<file path="src/rtl/i2s_pkg.sv">
// Shared types and constants for the I2S slave receiver.
package i2s_pkg;

   localparam int CNT_W = 6;
   localparam logic [CNT_W-1:0] CNT_MAX = '1;

   typedef enum logic {SEEK, RUN} rx_state_t;
   typedef enum logic {CH_LEFT = 1'b0, CH_RIGHT = 1'b1} i2s_ch_t;

endpackage

</file>
<file path="src/rtl/i2s_sync.sv">
// Single-bit multi-flop synchronizer with registered rise/fall strobes
// derived from the synchronized level.
module i2s_sync #(
   parameter int SYNC_STAGES = 2
) (
   input  logic clk,
   input  logic reset_n,
   input  logic d_i,
   output logic level_o,
   output logic rise_o,
   output logic fall_o
);

   logic [SYNC_STAGES-1:0] sync_q;
   logic                   prev_q;
   logic                   rise_q;
   logic                   fall_q;

   // NOTE: registers use non-blocking assignments so every flop samples pre-edge values.
   always_ff @(posedge clk or negedge reset_n) begin
      if (!reset_n) begin
         sync_q <= '0;
         prev_q <= 1'b0;
         rise_q <= 1'b0;
         fall_q <= 1'b0;
      end else begin
         sync_q <= {sync_q[SYNC_STAGES-2:0], d_i};
         prev_q <= sync_q[SYNC_STAGES-1];
         rise_q <= sync_q[SYNC_STAGES-1] & ~prev_q;
         fall_q <= ~sync_q[SYNC_STAGES-1] & prev_q;
      end
   end

   assign level_o = sync_q[SYNC_STAGES-1];
   assign rise_o  = rise_q;
   assign fall_o  = fall_q;

endmodule

</file>
<file path="src/rtl/i2s_rx.sv">
// I2S slave receiver: synchronizes sclk/ws/sdi, deserializes MSB-first words
// and presents left/right pairs on a valid/ready interface with a sticky overrun flag.
module i2s_rx
   import i2s_pkg::*;
#(
   parameter int WIDTH       = 16,  // 8..32
   parameter int SYNC_STAGES = 2    // >= 2
) (
   input  logic             clk,
   input  logic             reset_n,
   input  logic             en,
   input  logic             sclk,
   input  logic             ws,
   input  logic             sdi,
   output logic [WIDTH-1:0] out_left,
   output logic [WIDTH-1:0] out_right,
   output logic             out_valid,
   input  logic             out_ready,
   output logic             ovr,
   input  logic             ovr_clr
);

   logic sclk_lvl, sclk_rise, sclk_fall;
   logic ws_s, ws_rise, ws_fall;
   logic sdi_s, sdi_rise, sdi_fall;

   i2s_sync #(.SYNC_STAGES(SYNC_STAGES)) u_sync_sclk (
      .clk(clk), .reset_n(reset_n), .d_i(sclk),
      .level_o(sclk_lvl), .rise_o(sclk_rise), .fall_o(sclk_fall));
   i2s_sync #(.SYNC_STAGES(SYNC_STAGES)) u_sync_ws (
      .clk(clk), .reset_n(reset_n), .d_i(ws),
      .level_o(ws_s), .rise_o(ws_rise), .fall_o(ws_fall));
   i2s_sync #(.SYNC_STAGES(SYNC_STAGES)) u_sync_sdi (
      .clk(clk), .reset_n(reset_n), .d_i(sdi),
      .level_o(sdi_s), .rise_o(sdi_rise), .fall_o(sdi_fall));

   logic unused_edges;
   assign unused_edges = ^{sclk_lvl, sclk_fall, ws_rise, ws_fall, sdi_rise, sdi_fall};

   rx_state_t        state_q, state_d;
   i2s_ch_t          ws_prev_q, ws_prev_d;
   logic [WIDTH-1:0] shift_q, shift_d;
   logic [CNT_W-1:0] cnt_q, cnt_d;
   logic             left_ok_q, left_ok_d;
   logic [WIDTH-1:0] left_hold_q, left_hold_d;
   logic [WIDTH-1:0] out_left_q, out_left_d;
   logic [WIDTH-1:0] out_right_q, out_right_d;
   logic             out_valid_q, out_valid_d;
   logic             ovr_q, ovr_d;

   logic             boundary;
   logic             frame_done;
   logic             overrun;
   logic [WIDTH-1:0] word_in;

   // A boundary rise carries the LSB of the word for channel ws_prev.
   assign boundary = sclk_rise && (i2s_ch_t'(ws_s) != ws_prev_q);

   always_ff @(posedge clk or negedge reset_n) begin
      if (!reset_n) state_q <= SEEK;
      else          state_q <= state_d;
   end

   always_comb begin
      state_d = state_q;
      if (!en)                            state_d = SEEK;
      else if (state_q == SEEK && boundary) state_d = RUN;
   end

   always_comb begin
      // NOTE: every target gets a default first so no path leaves a latch behind.
      ws_prev_d   = ws_prev_q;
      shift_d     = shift_q;
      cnt_d       = cnt_q;
      left_ok_d   = left_ok_q;
      left_hold_d = left_hold_q;
      out_left_d  = out_left_q;
      out_right_d = out_right_q;
      out_valid_d = out_valid_q;
      frame_done  = 1'b0;
      overrun     = 1'b0;

      // Current word with this rise's bit placed MSB-justified; bits past WIDTH fall off.
      word_in = shift_q;
      for (int i = 0; i < WIDTH; i++) begin
         if (int'(cnt_q) == WIDTH - 1 - i) word_in[i] = sdi_s;
      end

      if (sclk_rise) ws_prev_d = i2s_ch_t'(ws_s);

      if (!en) begin
         shift_d   = '0;
         cnt_d     = '0;
         left_ok_d = 1'b0;
      end else if (state_q == SEEK) begin
         if (boundary) begin
            shift_d   = '0;
            cnt_d     = '0;
            left_ok_d = 1'b0;
         end
      end else if (sclk_rise) begin
         if (boundary) begin
            shift_d = '0;
            cnt_d   = '0;
            if (ws_prev_q == CH_LEFT) begin
               left_hold_d = word_in;
               left_ok_d   = 1'b1;
            end else if (left_ok_q) begin
               frame_done = 1'b1;
               left_ok_d  = 1'b0;
            end
         end else begin
            shift_d = word_in;
            cnt_d   = (cnt_q == CNT_MAX) ? cnt_q : cnt_q + CNT_W'(1);
         end
      end

      if (frame_done) begin
         if (!out_valid_q || out_ready) begin
            out_left_d  = left_hold_q;
            out_right_d = word_in;
            out_valid_d = 1'b1;
         end else begin
            overrun = 1'b1;
         end
      end else if (out_valid_q && out_ready) begin
         out_valid_d = 1'b0;
      end

      ovr_d = ovr_clr ? 1'b0 : (ovr_q | overrun);
   end

   always_ff @(posedge clk or negedge reset_n) begin
      if (!reset_n) begin
         ws_prev_q   <= CH_LEFT;
         shift_q     <= '0;
         cnt_q       <= '0;
         left_ok_q   <= 1'b0;
         left_hold_q <= '0;
         out_left_q  <= '0;
         out_right_q <= '0;
         out_valid_q <= 1'b0;
         ovr_q       <= 1'b0;
      end else begin
         ws_prev_q   <= ws_prev_d;
         shift_q     <= shift_d;
         cnt_q       <= cnt_d;
         left_ok_q   <= left_ok_d;
         left_hold_q <= left_hold_d;
         out_left_q  <= out_left_d;
         out_right_q <= out_right_d;
         out_valid_q <= out_valid_d;
         ovr_q       <= ovr_d;
      end
   end

   assign out_left  = out_left_q;
   assign out_right = out_right_q;
   assign out_valid = out_valid_q;
   assign ovr       = ovr_q;

endmodule
</file>
<file path="config.mk">
export PLATFORM = asap7
export DESIGN_NAME = i2s_rx
export DESIGN_NICKNAME = d
export VERILOG_FILES = /design/src/rtl/i2s_pkg.sv /design/src/rtl/i2s_sync.sv /design/src/rtl/i2s_rx.sv
export SDC_FILE = /design/constraint.sdc
export NUM_CORES = 1
export LEC_CHECK = 0
export ABC_AREA = 1
export BUFFER_PORTS_ARGS = -buffer_cell BUFx4_ASAP7_75t_R
export CORE_MARGIN = 1
export CORE_UTILIZATION = 60
export CORNER = WC
export DETAILED_ROUTE_END_ITERATION = 6
export HOLD_SLACK_MARGIN = 12.0
export MAX_ROUTING_LAYER = M5
export PLACE_DENSITY = 0.79
export SYNTH_ARGS = -nofsm -noshare
export SYNTH_HDL_FRONTEND = slang
export SYNTH_SLANG_ARGS = --single-unit
</file>
<file path="constraint.sdc">
# times in ps, capacitances in fF
create_clock -name clk -period 403 [get_ports clk]
set_input_delay 60.45 -clock clk [delete_from_list [all_inputs] [get_ports clk]]
set_output_delay 60.45 -clock clk [all_outputs]
set_load 2 [all_outputs]
</file>
Yosys cells after proc, flatten, opt, wreduce, memory -nomap -nowiden:

Index checks and enable logic that the tools add are counted.

* add/subtract/negate cells: 1
* equal/unequal tests: 23
* multiplexer cells: 47
* bitwise logic cells: 5
* reduce and logical (&&, ||, !) cells: 13

Operators by type and width (count)
* $mux W16: 5
* $eq A6 B5 Y1 const B: 8
* $mux W1: 36
* $mux W6: 6
* $eq A6 B4 Y1 const B: 4
* $eq A6 B3 Y1 const B: 2
* $add A6 B1 Y6 const B: 1
* $eq A6 B2 Y1 const B: 1
* $eq A6 B6 Y1 const B: 1
* $logic_not A6 Y1: 1
* $reduce_and A2 Y1: 3
* $reduce_and A3 Y1: 2
* $reduce_and A5 Y1: 1
* $ne A2 B1 Y1 const B: 2
* $ne A4 B4 Y1 const B: 1
* $logic_and A1 B1 Y1: 3
* $ne A3 B1 Y1 const B: 1
* $ne A3 B2 Y1 const B: 1
* $ne A3 B3 Y1 const B: 1
* $not A1 Y1: 3
* $reduce_bool A2 Y1: 1
* $and A1 B1 Y1: 1
* $logic_not A1 Y1: 1
* $logic_or A1 B1 Y1: 1
* 2 further kinds: 2

* flip-flop bits (word level): 83
* input port bits: 8
* word-level logic and storage cells: 104

Logic depth before layout (Yosys ltp):

Gate-level depths: netlist (run 1).

* depth after elaboration: 9
* gate-level depth with buffers: 8

Hierarchy:

From an unflattened synthesis (run 1), not the netlist that was laid out.

* cells, all modules: 448
* area total of the unflattened synthesis: 67.039 µm²

By module, submodules not included
* i2s_rx: times used 1, cells an instance 409, area each 59.691 µm²
* i2s_sync: times used 3, cells an instance 13, area each 2.449 µm²

Least setup slack after synthesis (run 1):

No wires, ideal clock.

* kind: reg-to-reg
* start: register state_q
* end: register out_left_q[10] (netlist: out_left[10])
* library setup time: 38.5 ps
* data arrival time: 336.0 ps
* required time: 364.5 ps
* path slack: 28.5 ps
* cell stages (with the launch flop): 8
* period minus slack after synthesis: 374.5 ps
* cells stage by stage: DFFASRHQNx1 > NOR2x2 > AND3x1 > BUFx6f > AND2x4 > BUFx4f > NAND2x1 > OAI21x1

* word-level cells in the longest chain between the ends: 3

Ends and longest elaborated chain
* start, declared: RTL line i2s_rx.sv:40 `rx_state_t state_q, state_d;`
* start signal, assigned: RTL line i2s_rx.sv:61 `else state_q <= state_d;`
* $mux W1: RTL line i2s_rx.sv:95 `end else if (state_q == SEEK) begin`
* $mux W1: RTL line i2s_rx.sv:91 `if (!en) begin`
* $reduce_and A2 Y1 (no line)
* end signal, assigned: RTL line i2s_rx.sv:150 `out_left_q <= out_left_d;`
* end, declared: RTL line i2s_rx.sv:46 `logic [WIDTH-1:0] out_left_q, out_left_d;`

No other way between the ends.
A chain may end at the register's enable or synchronous reset.

Worst setup path in the final report (run 1):

* start: register cnt_q[0]
* end: register out_right_q[10] (netlist: out_right[10])

* word-level cells in the longest chain between the ends: 2

Ends and longest elaborated chain
* start, declared: RTL line i2s_rx.sv:43 `logic [CNT_W-1:0] cnt_q, cnt_d;`
* start signal, assigned: RTL line i2s_rx.sv:147 `cnt_q <= cnt_d;`
* $eq A6 B4 Y1: RTL line i2s_rx.sv:86 `if (int'(cnt_q) == WIDTH - 1 - i) word_in[i] = sdi_s;`
* $mux W1: RTL line i2s_rx.sv:86
* end signal, assigned: RTL line i2s_rx.sv:151 `out_right_q <= out_right_d;`
* end, declared: RTL line i2s_rx.sv:47 `logic [WIDTH-1:0] out_right_q, out_right_d;`

No other way between the ends.

==> impl_metrics.ini, run 1 <==
[synth]
ys_seq_area_share_pct = 49.8
netlist_area_sq_um = 63.2
yosys_register_bits = 83
synth_cell_types = 26
synth_cells = 424
synth_area_per_cell_sq_um = 0.149
ys_warn_count = 1

[route]
vias = 4077
drt_iter0_markers = 113
ant_nets = 0
drtPass1Iterations = 3
wl_microns = 1040
drcViolationCount = 0
wl_per_cell_microns = 1.56
vias_per_cell = 6.10

[final_layout]
final_cells = 668
nNetsFinal = 597
layout-drive-gt1-share_pct = 24.7
final.fill_count = 545
stdcell_area_sq_um = 76.5
seqCellArea_sq_um = 31.5
syn2layout_area_growth_pct = 21.0
diodes = 0
multi_input_area_sq_um = 26.3

[global_routing]
grt_max_degree = 60
track_usage_pct = 11.8
grt-ovfl-total = 0
grt_pass1_vias = 3766
grt_pass1_wl_microns = 1800

[setup_path]
cp_max_fo = 8
reg2reg_slack_ps = 13
startpoint_type = register
path_class = register to register
crit_required_ps = 471
crit_arrival_ps = 458
path_cells = BUFx2 -> NOR3x1 -> AND2x2 -> AOI21x1 -> AOI21x1
r2r_start = cnt_q[0]
cp_slowest_stage_delay_ps = 132
cp_common_cell = AOI21x1
reg2reg_to = out_right[10]
reg2reg_depth = 5
crit_path_end_kind = register
slowest_stage = DFFASRHQNx1

[sta]
skew_ps = 10.9
hold_slack_ps = 27.4
fin_crit_ps = 390
final-hold-violation-count = 0
slew_viol_final = 0
finalSetupViolCount = 0
rsz0062_at_grt = false
fin_ws_ps = 12.9
maxSlewHeadroom_pct = 49.1
worstMarginPinSlew_ps = 163
fmax_ghz = 2.56
timing.final.crit_share_pct = 96.8

[clocking]
root_buffer = BUFx2
insertion_delay_ps = 100
clock-sinks = 83
clockBufferDepth = 2
numCtsBuffers = 9
clk_pin_slew_ps = 58
tritoncts = done
h-tree-depth = 3

[pwr]
p_leak_nw = 820
powerDensity_mw_per_mm2 = 4560
total_power_uw = 349
vdd_drop_max_v = 0.00219

[placed_design]
dp_slack_ps = -14.8
dp_hpwl_microns = 791
place_area_sq_um = 73.2
dp.cells = 631
io_buffers = 41
routabilityCongestion = 0.555

[floorplanning]
design.core.area_sq_um = 102
die_x_microns = 12.3
start_util_pct = 62.0
rows = 37
die_h_microns = 12.3
floorplan.die_area_sq_um = 150
pin_count = 42

[hold_path]
hold_depth = 3
hold_start = en
worstHoldEndpoint = state_q
hp-class = primary input to register

[run]
drv_cap = 0

[status]
status = finished clean
worst max-delay path, delay by kind of cell, from the launching register on:
kind,cells,cell delay [ps]
DFF,1,132
and+or+nand+nor,2,113
buffers and inverters,1,59
AOI/OAI and AO/OA,2,54
layout by cell type (no fill, tap or decap):
cell type	n
OR2x2	1
BUFx6f	2
AO21x1	2
AOI21x1	71
NAND2x2	1
AND4x1	1
BUFx3	5
INVx1	73
NAND3x1	7
INVx3	1
INVx5	1
NOR2x2	3
TIEHIx1	83
NOR2x1	16
BUFx2	52
BUFx4	41
BUFx8	1
AND2x6	1
BUFx10	2
INVx6	1
INVx2	2
OR3x1	19
NAND2x1	38
AND2x2	28
NOR3x1	3
XNOR2x2	2
AND3x1	5
INVx4	1
XOR2x2	2
DFFASRHQNx1	83
OAI21x1	46
through the flow:
stage	TNS, ps	util [%]
finish	0	75.0
global route	0	75.0
CTS	0	74.3
detailed placement	-201	71.8
global placement	-45.0	71.8
floorplan	0	-
layout make-up:
class | instances | share of cell area (%)
timing repair buffer | 89 | 10.3
clock inverter | 2 | 0.248
tie | 83 | 4.74
inverter | 77 | 4.57
clock buffer | 14 | 1.81
sequential | 83 | 41.1
tap | 74 | 2.82
multi-input combinational | 246 | 34.4
timing repair:
item	4_1_cts	5_1_grt
setup buffers	0	4
hold endpoints to repair	30	8
hold buffers	13	4
setup endpoints to repair	16	28
pin swaps	0	1
gates resized for setup	2	5
logic make-up after synthesis:
family,after synthesis,share of synthesized area (%)
DFF,83,49.8
and+or+nand+nor,123,18.7
other,1,0.0692
buffers and inverters,94,8.65
AOI/OAI and AO/OA,119,21.9
xor gates and xnor gates,4,1.01
state kept, by name, summed over array words and instances, names as in the netlist, 2 cells and up:
register	flops
u_sync_ws.sync_q	2
left_hold_q	16
cnt_q	6
u_sync_sdi.sync_q	2
out_left	16
u_sync_sclk.sync_q	2
out_right	16
shift_q	16
worst max-delay path by stage:
stage | cells past startpoint | from | slack (ps) | endpoint
4_1_cts | 6 | u_sync_sclk.rise_o | 2 | left_hold_q[2]
5_1_grt | 5 | cnt_q[0] | 0.8 | left_hold_q[10]
6_report | 5 | cnt_q[0] | 13 | out_right[10]
2_1_floorplan | 7 | state_q | 29 | out_left[10]
3_5_place_dp | 6 | u_sync_sclk.rise_o | -15 | left_hold_q[14]
3_3_place_gp | 6 | u_sync_sclk.rise_o | -4 | left_hold_q[2]
where the power goes:
group	internal [mW]	switching (mW)
Sequential	0.159	0.00921
Combinational	0.0303	0.0398
Clock	0.0466	0.0634
routing by layer:
metal | routed length (microns) | global-route usage (%) | vias up
M7 | 0 | - | -
M6 | 0 | - | 0
M5 | 21 | 2.14 | 0
M4 | 95 | 2.42 | 31
M3 | 541 | 18.7 | 218
M2 | 383 | 21.2 | 2246
M1 | - | - | 1582
Yosys cell counts, drive strengths merged:
cell        n  area [sq um]
BUF        17          2.04
AND4        1         0.102
INV        77          3.43
XOR2        2         0.321
AND3        5         0.437
OR2         1        0.0875
AO21        2         0.175
NOR3        3         0.481
OR3        19          1.66
AOI21      71          8.28
AND2       29          2.60
NAND2      39          3.47
NOR2       19          1.84
NAND3       7          1.12
OAI21      46          5.37
TIEHI       1        0.0437
DFFASRHQN  83          31.5
XNOR2       2         0.321
Note: power is estimated with default switching activity, not from simulation.
==> run 2: changes to the inputs <==
--- a/config.mk
+++ b/config.mk
@@ -6,10 +6,12 @@
 export NUM_CORES = 1
 export LEC_CHECK = 0
 export ABC_AREA = 1
-export BUFFER_PORTS_ARGS = -buffer_cell BUFx4_ASAP7_75t_R
+export BUFFER_PORTS_ARGS = -buffer_cell BUFx2_ASAP7_75t_R
+export CORE_ASPECT_RATIO = 1.5
 export CORE_MARGIN = 1
 export CORE_UTILIZATION = 60
 export CORNER = WC
+export CTS_CLUSTER_DIAMETER = 25
 export DETAILED_ROUTE_END_ITERATION = 6
 export HOLD_SLACK_MARGIN = 12.0
 export MAX_ROUTING_LAYER = M5
==> impl_metrics.ini, run 2 (synthesis gave the netlist of run 1 again) <==
[floorplanning]
die_x_microns = 10.4
rows = 46
design.core.area_sq_um = 103
floorplan.die_area_sq_um = 151
start_util_pct = 61.2
pin_count = 42
die_h_microns = 14.6

[setup_path]
critical_path.top_delay_family = flip-flops
cp_max_fo = 8
path_class = register to register
startpoint_type = register
crit_required_ps = 461
reg2reg_slack_ps = 16
worst-path-buf-inv = 1
path_cells = INVx1 -> NOR3x1 -> AND2x2 -> AOI21x1 -> OAI21x1
cp_slowest_stage_delay_ps = 128
crit_arrival_ps = 445
slowest_stage = DFFASRHQNx1
crit_path_end_kind = register

[placed_design]
dp.cells = 650
routabilityCongestion = 0.565
dp_slack_ps = -11.3
place_area_sq_um = 72.7
io_buffers = 41
dp_hpwl_microns = 811

[clocking]
clock-sinks = 83
root_buffer = BUFx4
insertion_delay_ps = 92
clk_pin_slew_ps = 35
numCtsBuffers = 9
h-tree-depth = 3
tritoncts = done
clockBufferDepth = 2

[sta]
fin_ws_ps = 15.8
timing.final.crit_share_pct = 96.1
rsz0062_at_grt = false
fmax_ghz = 2.58
maxSlewHeadroom_pct = 48.9
fin_crit_ps = 387
slew_viol_final = 0
finalSetupViolCount = 0
final-hold-violation-count = 0
skew_ps = 5.98
worstMarginPinSlew_ps = 163

[final_layout]
multi_input_area_sq_um = 26.3
stdcell_area_sq_um = 75.8
nNetsFinal = 594
seqCellArea_sq_um = 31.5
utilization_pct = 73.4
diodes = 0
mostFrequentLayoutCells = 83 x DFFASRHQNx1, 83 x TIEHIx1, 81 x BUFx2
layout-drive-gt1-share_pct = 24.1
final.fill_count = 512
final_cells = 681
syn2layout_area_growth_pct = 19.8

[pwr]
total_power_uw = 352
p_leak_nw = 766
vdd_drop_max_v = 0.00158
powerDensity_mw_per_mm2 = 4650

[route]
vias_per_cell = 5.84
drt_iter0_markers = 97
drcViolationCount = 0
drtPass1Iterations = 3
ant_nets = 0
vias = 3977
wl_microns = 1030
wl_per_cell_microns = 1.51

[global_routing]
grt_max_degree = 43
grt-ovfl-total = 0
grt_pass1_vias = 3801
grt_pass1_wl_microns = 1770
track_usage_pct = 11.7

[hold_path]
hp-class = primary input to register

[status]
status = finished clean

[run]
drv_cap = 0
-- run 2: cell type report --
| class | instances | area share (%) |
|---|---|---|
| multi-input combinational | 246 | 34.7 |
| timing repair buffer | 86 | 8.70 |
| tap | 92 | 3.54 |
| clock buffer | 13 | 2.04 |
| tie | 83 | 4.79 |
| inverter | 77 | 4.60 |
| sequential | 83 | 41.5 |
| clock inverter | 1 | 0.115 |
-- run 2: what timing repair did --
item / 4_1_cts / 5_1_grt
pin swaps: 0 / 1
gates resized for setup: 1 / 4
hold endpoints to repair: 27 / 3
endpoints found under the setup margin: 16 / 19
setup buffers: 0 / 3
hold buffers: 11 / 3
-- run 2: power by group --
group	switching [mW]	internal [mW]	leakage [nW]
sequential	0.00971	0.159	190
clock	0.0595	0.0554	28.1
combinational	0.0394	0.0284	548
-- run 2: path summary, 6_finish.rpt --
| check | endpoint | cells after the start | startpoint |
|---|---|---|---|
| max reg2reg | shift_q[2] | 5 | cnt_q[1] |
| min reg2reg | u_sync_ws.sync_q[1] | 1 | u_sync_ws.sync_q[0] |
| max | shift_q[2] | 5 | cnt_q[1] |
| min | ovr | 4 | out_ready |
| min in group asynchronous | cnt_q[3] | 3 | reset_n |
| max in group asynchronous | left_hold_q[4] | 3 | reset_n |
-- run 2: layer usage --
metal | routed length [microns] | global-route usage, %
M2 | 354 | 18.8
M3 | 566 | 19.8
M4 | 82 | 2.03
M5 | 27 | 2.94
M6 | 0 | -
M7 | 0 | -
-- run 2: per-stage QoR --
stage,TNS [ps],hold WS (ps)
finish,0,16.1
global placement,0,67.2
detailed placement,-134,67.4
CTS,0,14.0
global route,0,12.9
floorplan,0,32.2
-- run 2: worst reg2reg max path, delay by kind of cell, from the launching register on --
kind / cells / stage delay (ps)
buffers and inverters: 1 / 46
AND/OR/NAND/NOR: 2 / 125
AO/OA/AOI/OAI: 2 / 54
flip-flops: 1 / 128
==> run 3: changes to the inputs <==
--- a/config.mk
+++ b/config.mk
@@ -11,6 +11,7 @@
 export CORE_MARGIN = 1
 export CORE_UTILIZATION = 60
 export CORNER = WC
+export CTS_BUF_LIST = BUFx4_ASAP7_75t_R
 export CTS_CLUSTER_DIAMETER = 25
 export DETAILED_ROUTE_END_ITERATION = 6
 export HOLD_SLACK_MARGIN = 12.0
==> constraint.sdc (replaced) <==
# times in ps, capacitances in fF
create_clock -name clk -period 470 [get_ports clk]
set_input_delay 70.5 -clock clk [delete_from_list [all_inputs] [get_ports clk]]
set_output_delay 70.5 -clock clk [all_outputs]
set_load 2 [all_outputs]
==> impl_metrics.ini, run 3 (synthesis gave the netlist of run 1 again) <==
[clocking]
holdBufCountCts = 10
clock-sinks = 83
tritoncts = done
numCtsBuffers = 9
h-tree-depth = 3
insertion_delay_ps = 92
clockBufferDepth = 2
root_buffer = BUFx4
cts-resized-gates = 0
clk_pin_slew_ps = 37
post-cts-setup-buffers = 0

[placed_design]
io_buffers = 41
dp.cells = 634
dp_slack_ps = 60.2
routabilityCongestion = 0.536
place_area_sq_um = 71.5
dp_hpwl_microns = 775

[pwr]
comb_power_share_pct = 19.4
pwr-share-seq_pct = 50.1
vdd_drop_max_v = 0.00167
p_switching_uw = 95.0
powerDensity_mw_per_mm2 = 3920
clkPwrFrac_pct = 30.4
netSwitchingFraction_pct = 32.9
p_leak_nw = 716
total_power_uw = 289
p_int_uw = 193

[global_routing]
grt-ovfl-total = 0
grt_pass1_vias = 3664
grt_max_degree = 47
track_usage_pct = 11.4
grt_pass1_wl_microns = 1730

[sta]
finalSetupViolCount = 0
fin_setup_tns_ps = 0
fin_ws_ps = 54.5
worstMarginPinSlew_ps = 225
final-hold-violation-count = 0
rsz0062_at_grt = false
slew_viol_final = 0
maxSlewHeadroom_pct = 29.6
fmax_ghz = 2.41
timing.final.crit_share_pct = 88.4
fin_crit_ps = 415
skew_ps = 6.15

[final_layout]
final_cells = 659
mostFrequentLayoutCells = 83 x DFFASRHQNx1, 83 x TIEHIx1, 73 x INVx1
layout-drive-gt1-share_pct = 21.2
multi_input_area_sq_um = 26.3
seqCellArea_sq_um = 31.5
diodes = 0
syn2layout_area_growth_pct = 16.5
nNetsFinal = 571
stdcell_area_sq_um = 73.7
final.fill_count = 541

[setup_path]
crit_required_ps = 555
startpoint_type = register
cp_max_fo = 38
crit_arrival_ps = 501
crit_path_end_kind = register
path_class = register to register

[route]
drcViolationCount = 0
vias = 3900
m3_wirelength_microns = 550
drtPass1Iterations = 3
drt_iter0_markers = 64
wl_m4_microns = 72
wl_microns = 1010
ant_nets = 0
vias_per_cell = 5.92
wl_m2_microns = 367
wl_per_cell_microns = 1.54

[floorplanning]
design.core.area_sq_um = 103
pin_count = 42
die_x_microns = 10.4
die_h_microns = 14.6
floorplan.die_area_sq_um = 151
start_util_pct = 61.2
rows = 46

[status]
status = finished clean

[run]
drv_cap = 0

[hold_path]
hp-class = primary input to register
==> run 3: cell count changes in the layout (fill, tap and decap cells not counted), moves of 2 or more <==
cell | before | now
BUFx8 | 2 | 0
BUFx2 | 81 | 58
INVx2 | 3 | 6
BUFx6f | 4 | 2
==> run 3: worst paths after layout <==
path / startpoint / end / slack (ps) / depth (start not counted)
max: state_q / out_right[1] / 55 / 5
min: sclk / u_sync_sclk.sync_q[0] / 26 / 3
max reg2reg: state_q / out_right[1] / 55 / 5
min reg2reg: u_sync_sdi.sync_q[0] / u_sync_sdi.sync_q[1] / 68 / 1
max in group asynchronous: reset_n / shift_q[14] / 292 / 3
min in group asynchronous: reset_n / out_left[2] / 27 / 2
==> run 3: metrics by stage <==
| step | util [%] | hold WS [ps] |
|---|---|---|
| 2_1_floorplan | - | 42.3 |
| 3_3_place_gp | 69.3 | 67.8 |
| 3_5_place_dp | 69.3 | 69.0 |
| 4_1_cts | 71.3 | 22.9 |
| 5_1_grt | 71.3 | 19.0 |
| 6_report | 71.3 | 26.2 |
==> run 3: power by group through the flow <==
stage	logic, mW	clock network, mW	registers (mW)
4_1_cts	0.0564	0.0894	0.145
5_1_grt	0.0600	0.0937	0.146
3_3_place_gp	0.0545	0	0.148
3_5_place_dp	0.0551	0	0.148
6_report	0.0561	0.0878	0.145
2_1_floorplan	0.0456	0	0.147
==> run 3: worst max-delay path, cell delays in order (launching register included) <==
cell and delay [ps]:
DFFASRHQNx1 120, NOR2x2 41, AND3x1 54, AND2x4 91
BUFx3 72, AOI21x1 23
==> run 3: area by class of cell <==
class,count,share of cell area [%]
well taps,92,3.64
clock inverters,5,0.515
repair buffers,63,6.53
clock buffers,10,1.39
inverters,77,4.65
tie cells,83,4.93
flip-flops and latches,83,42.7
multi-input cells,246,35.6
==> run 3: routing by layer <==
| metal | GRT usage (%) | part of all wire, % |
|---|---|---|
| M2 | 18.2 | 36 |
| M3 | 19.6 | 54 |
| M4 | 2.30 | 7.1 |
| M5 | 2.45 | 2.3 |
| M6 | - | 0 |
| M7 | - | 0 |
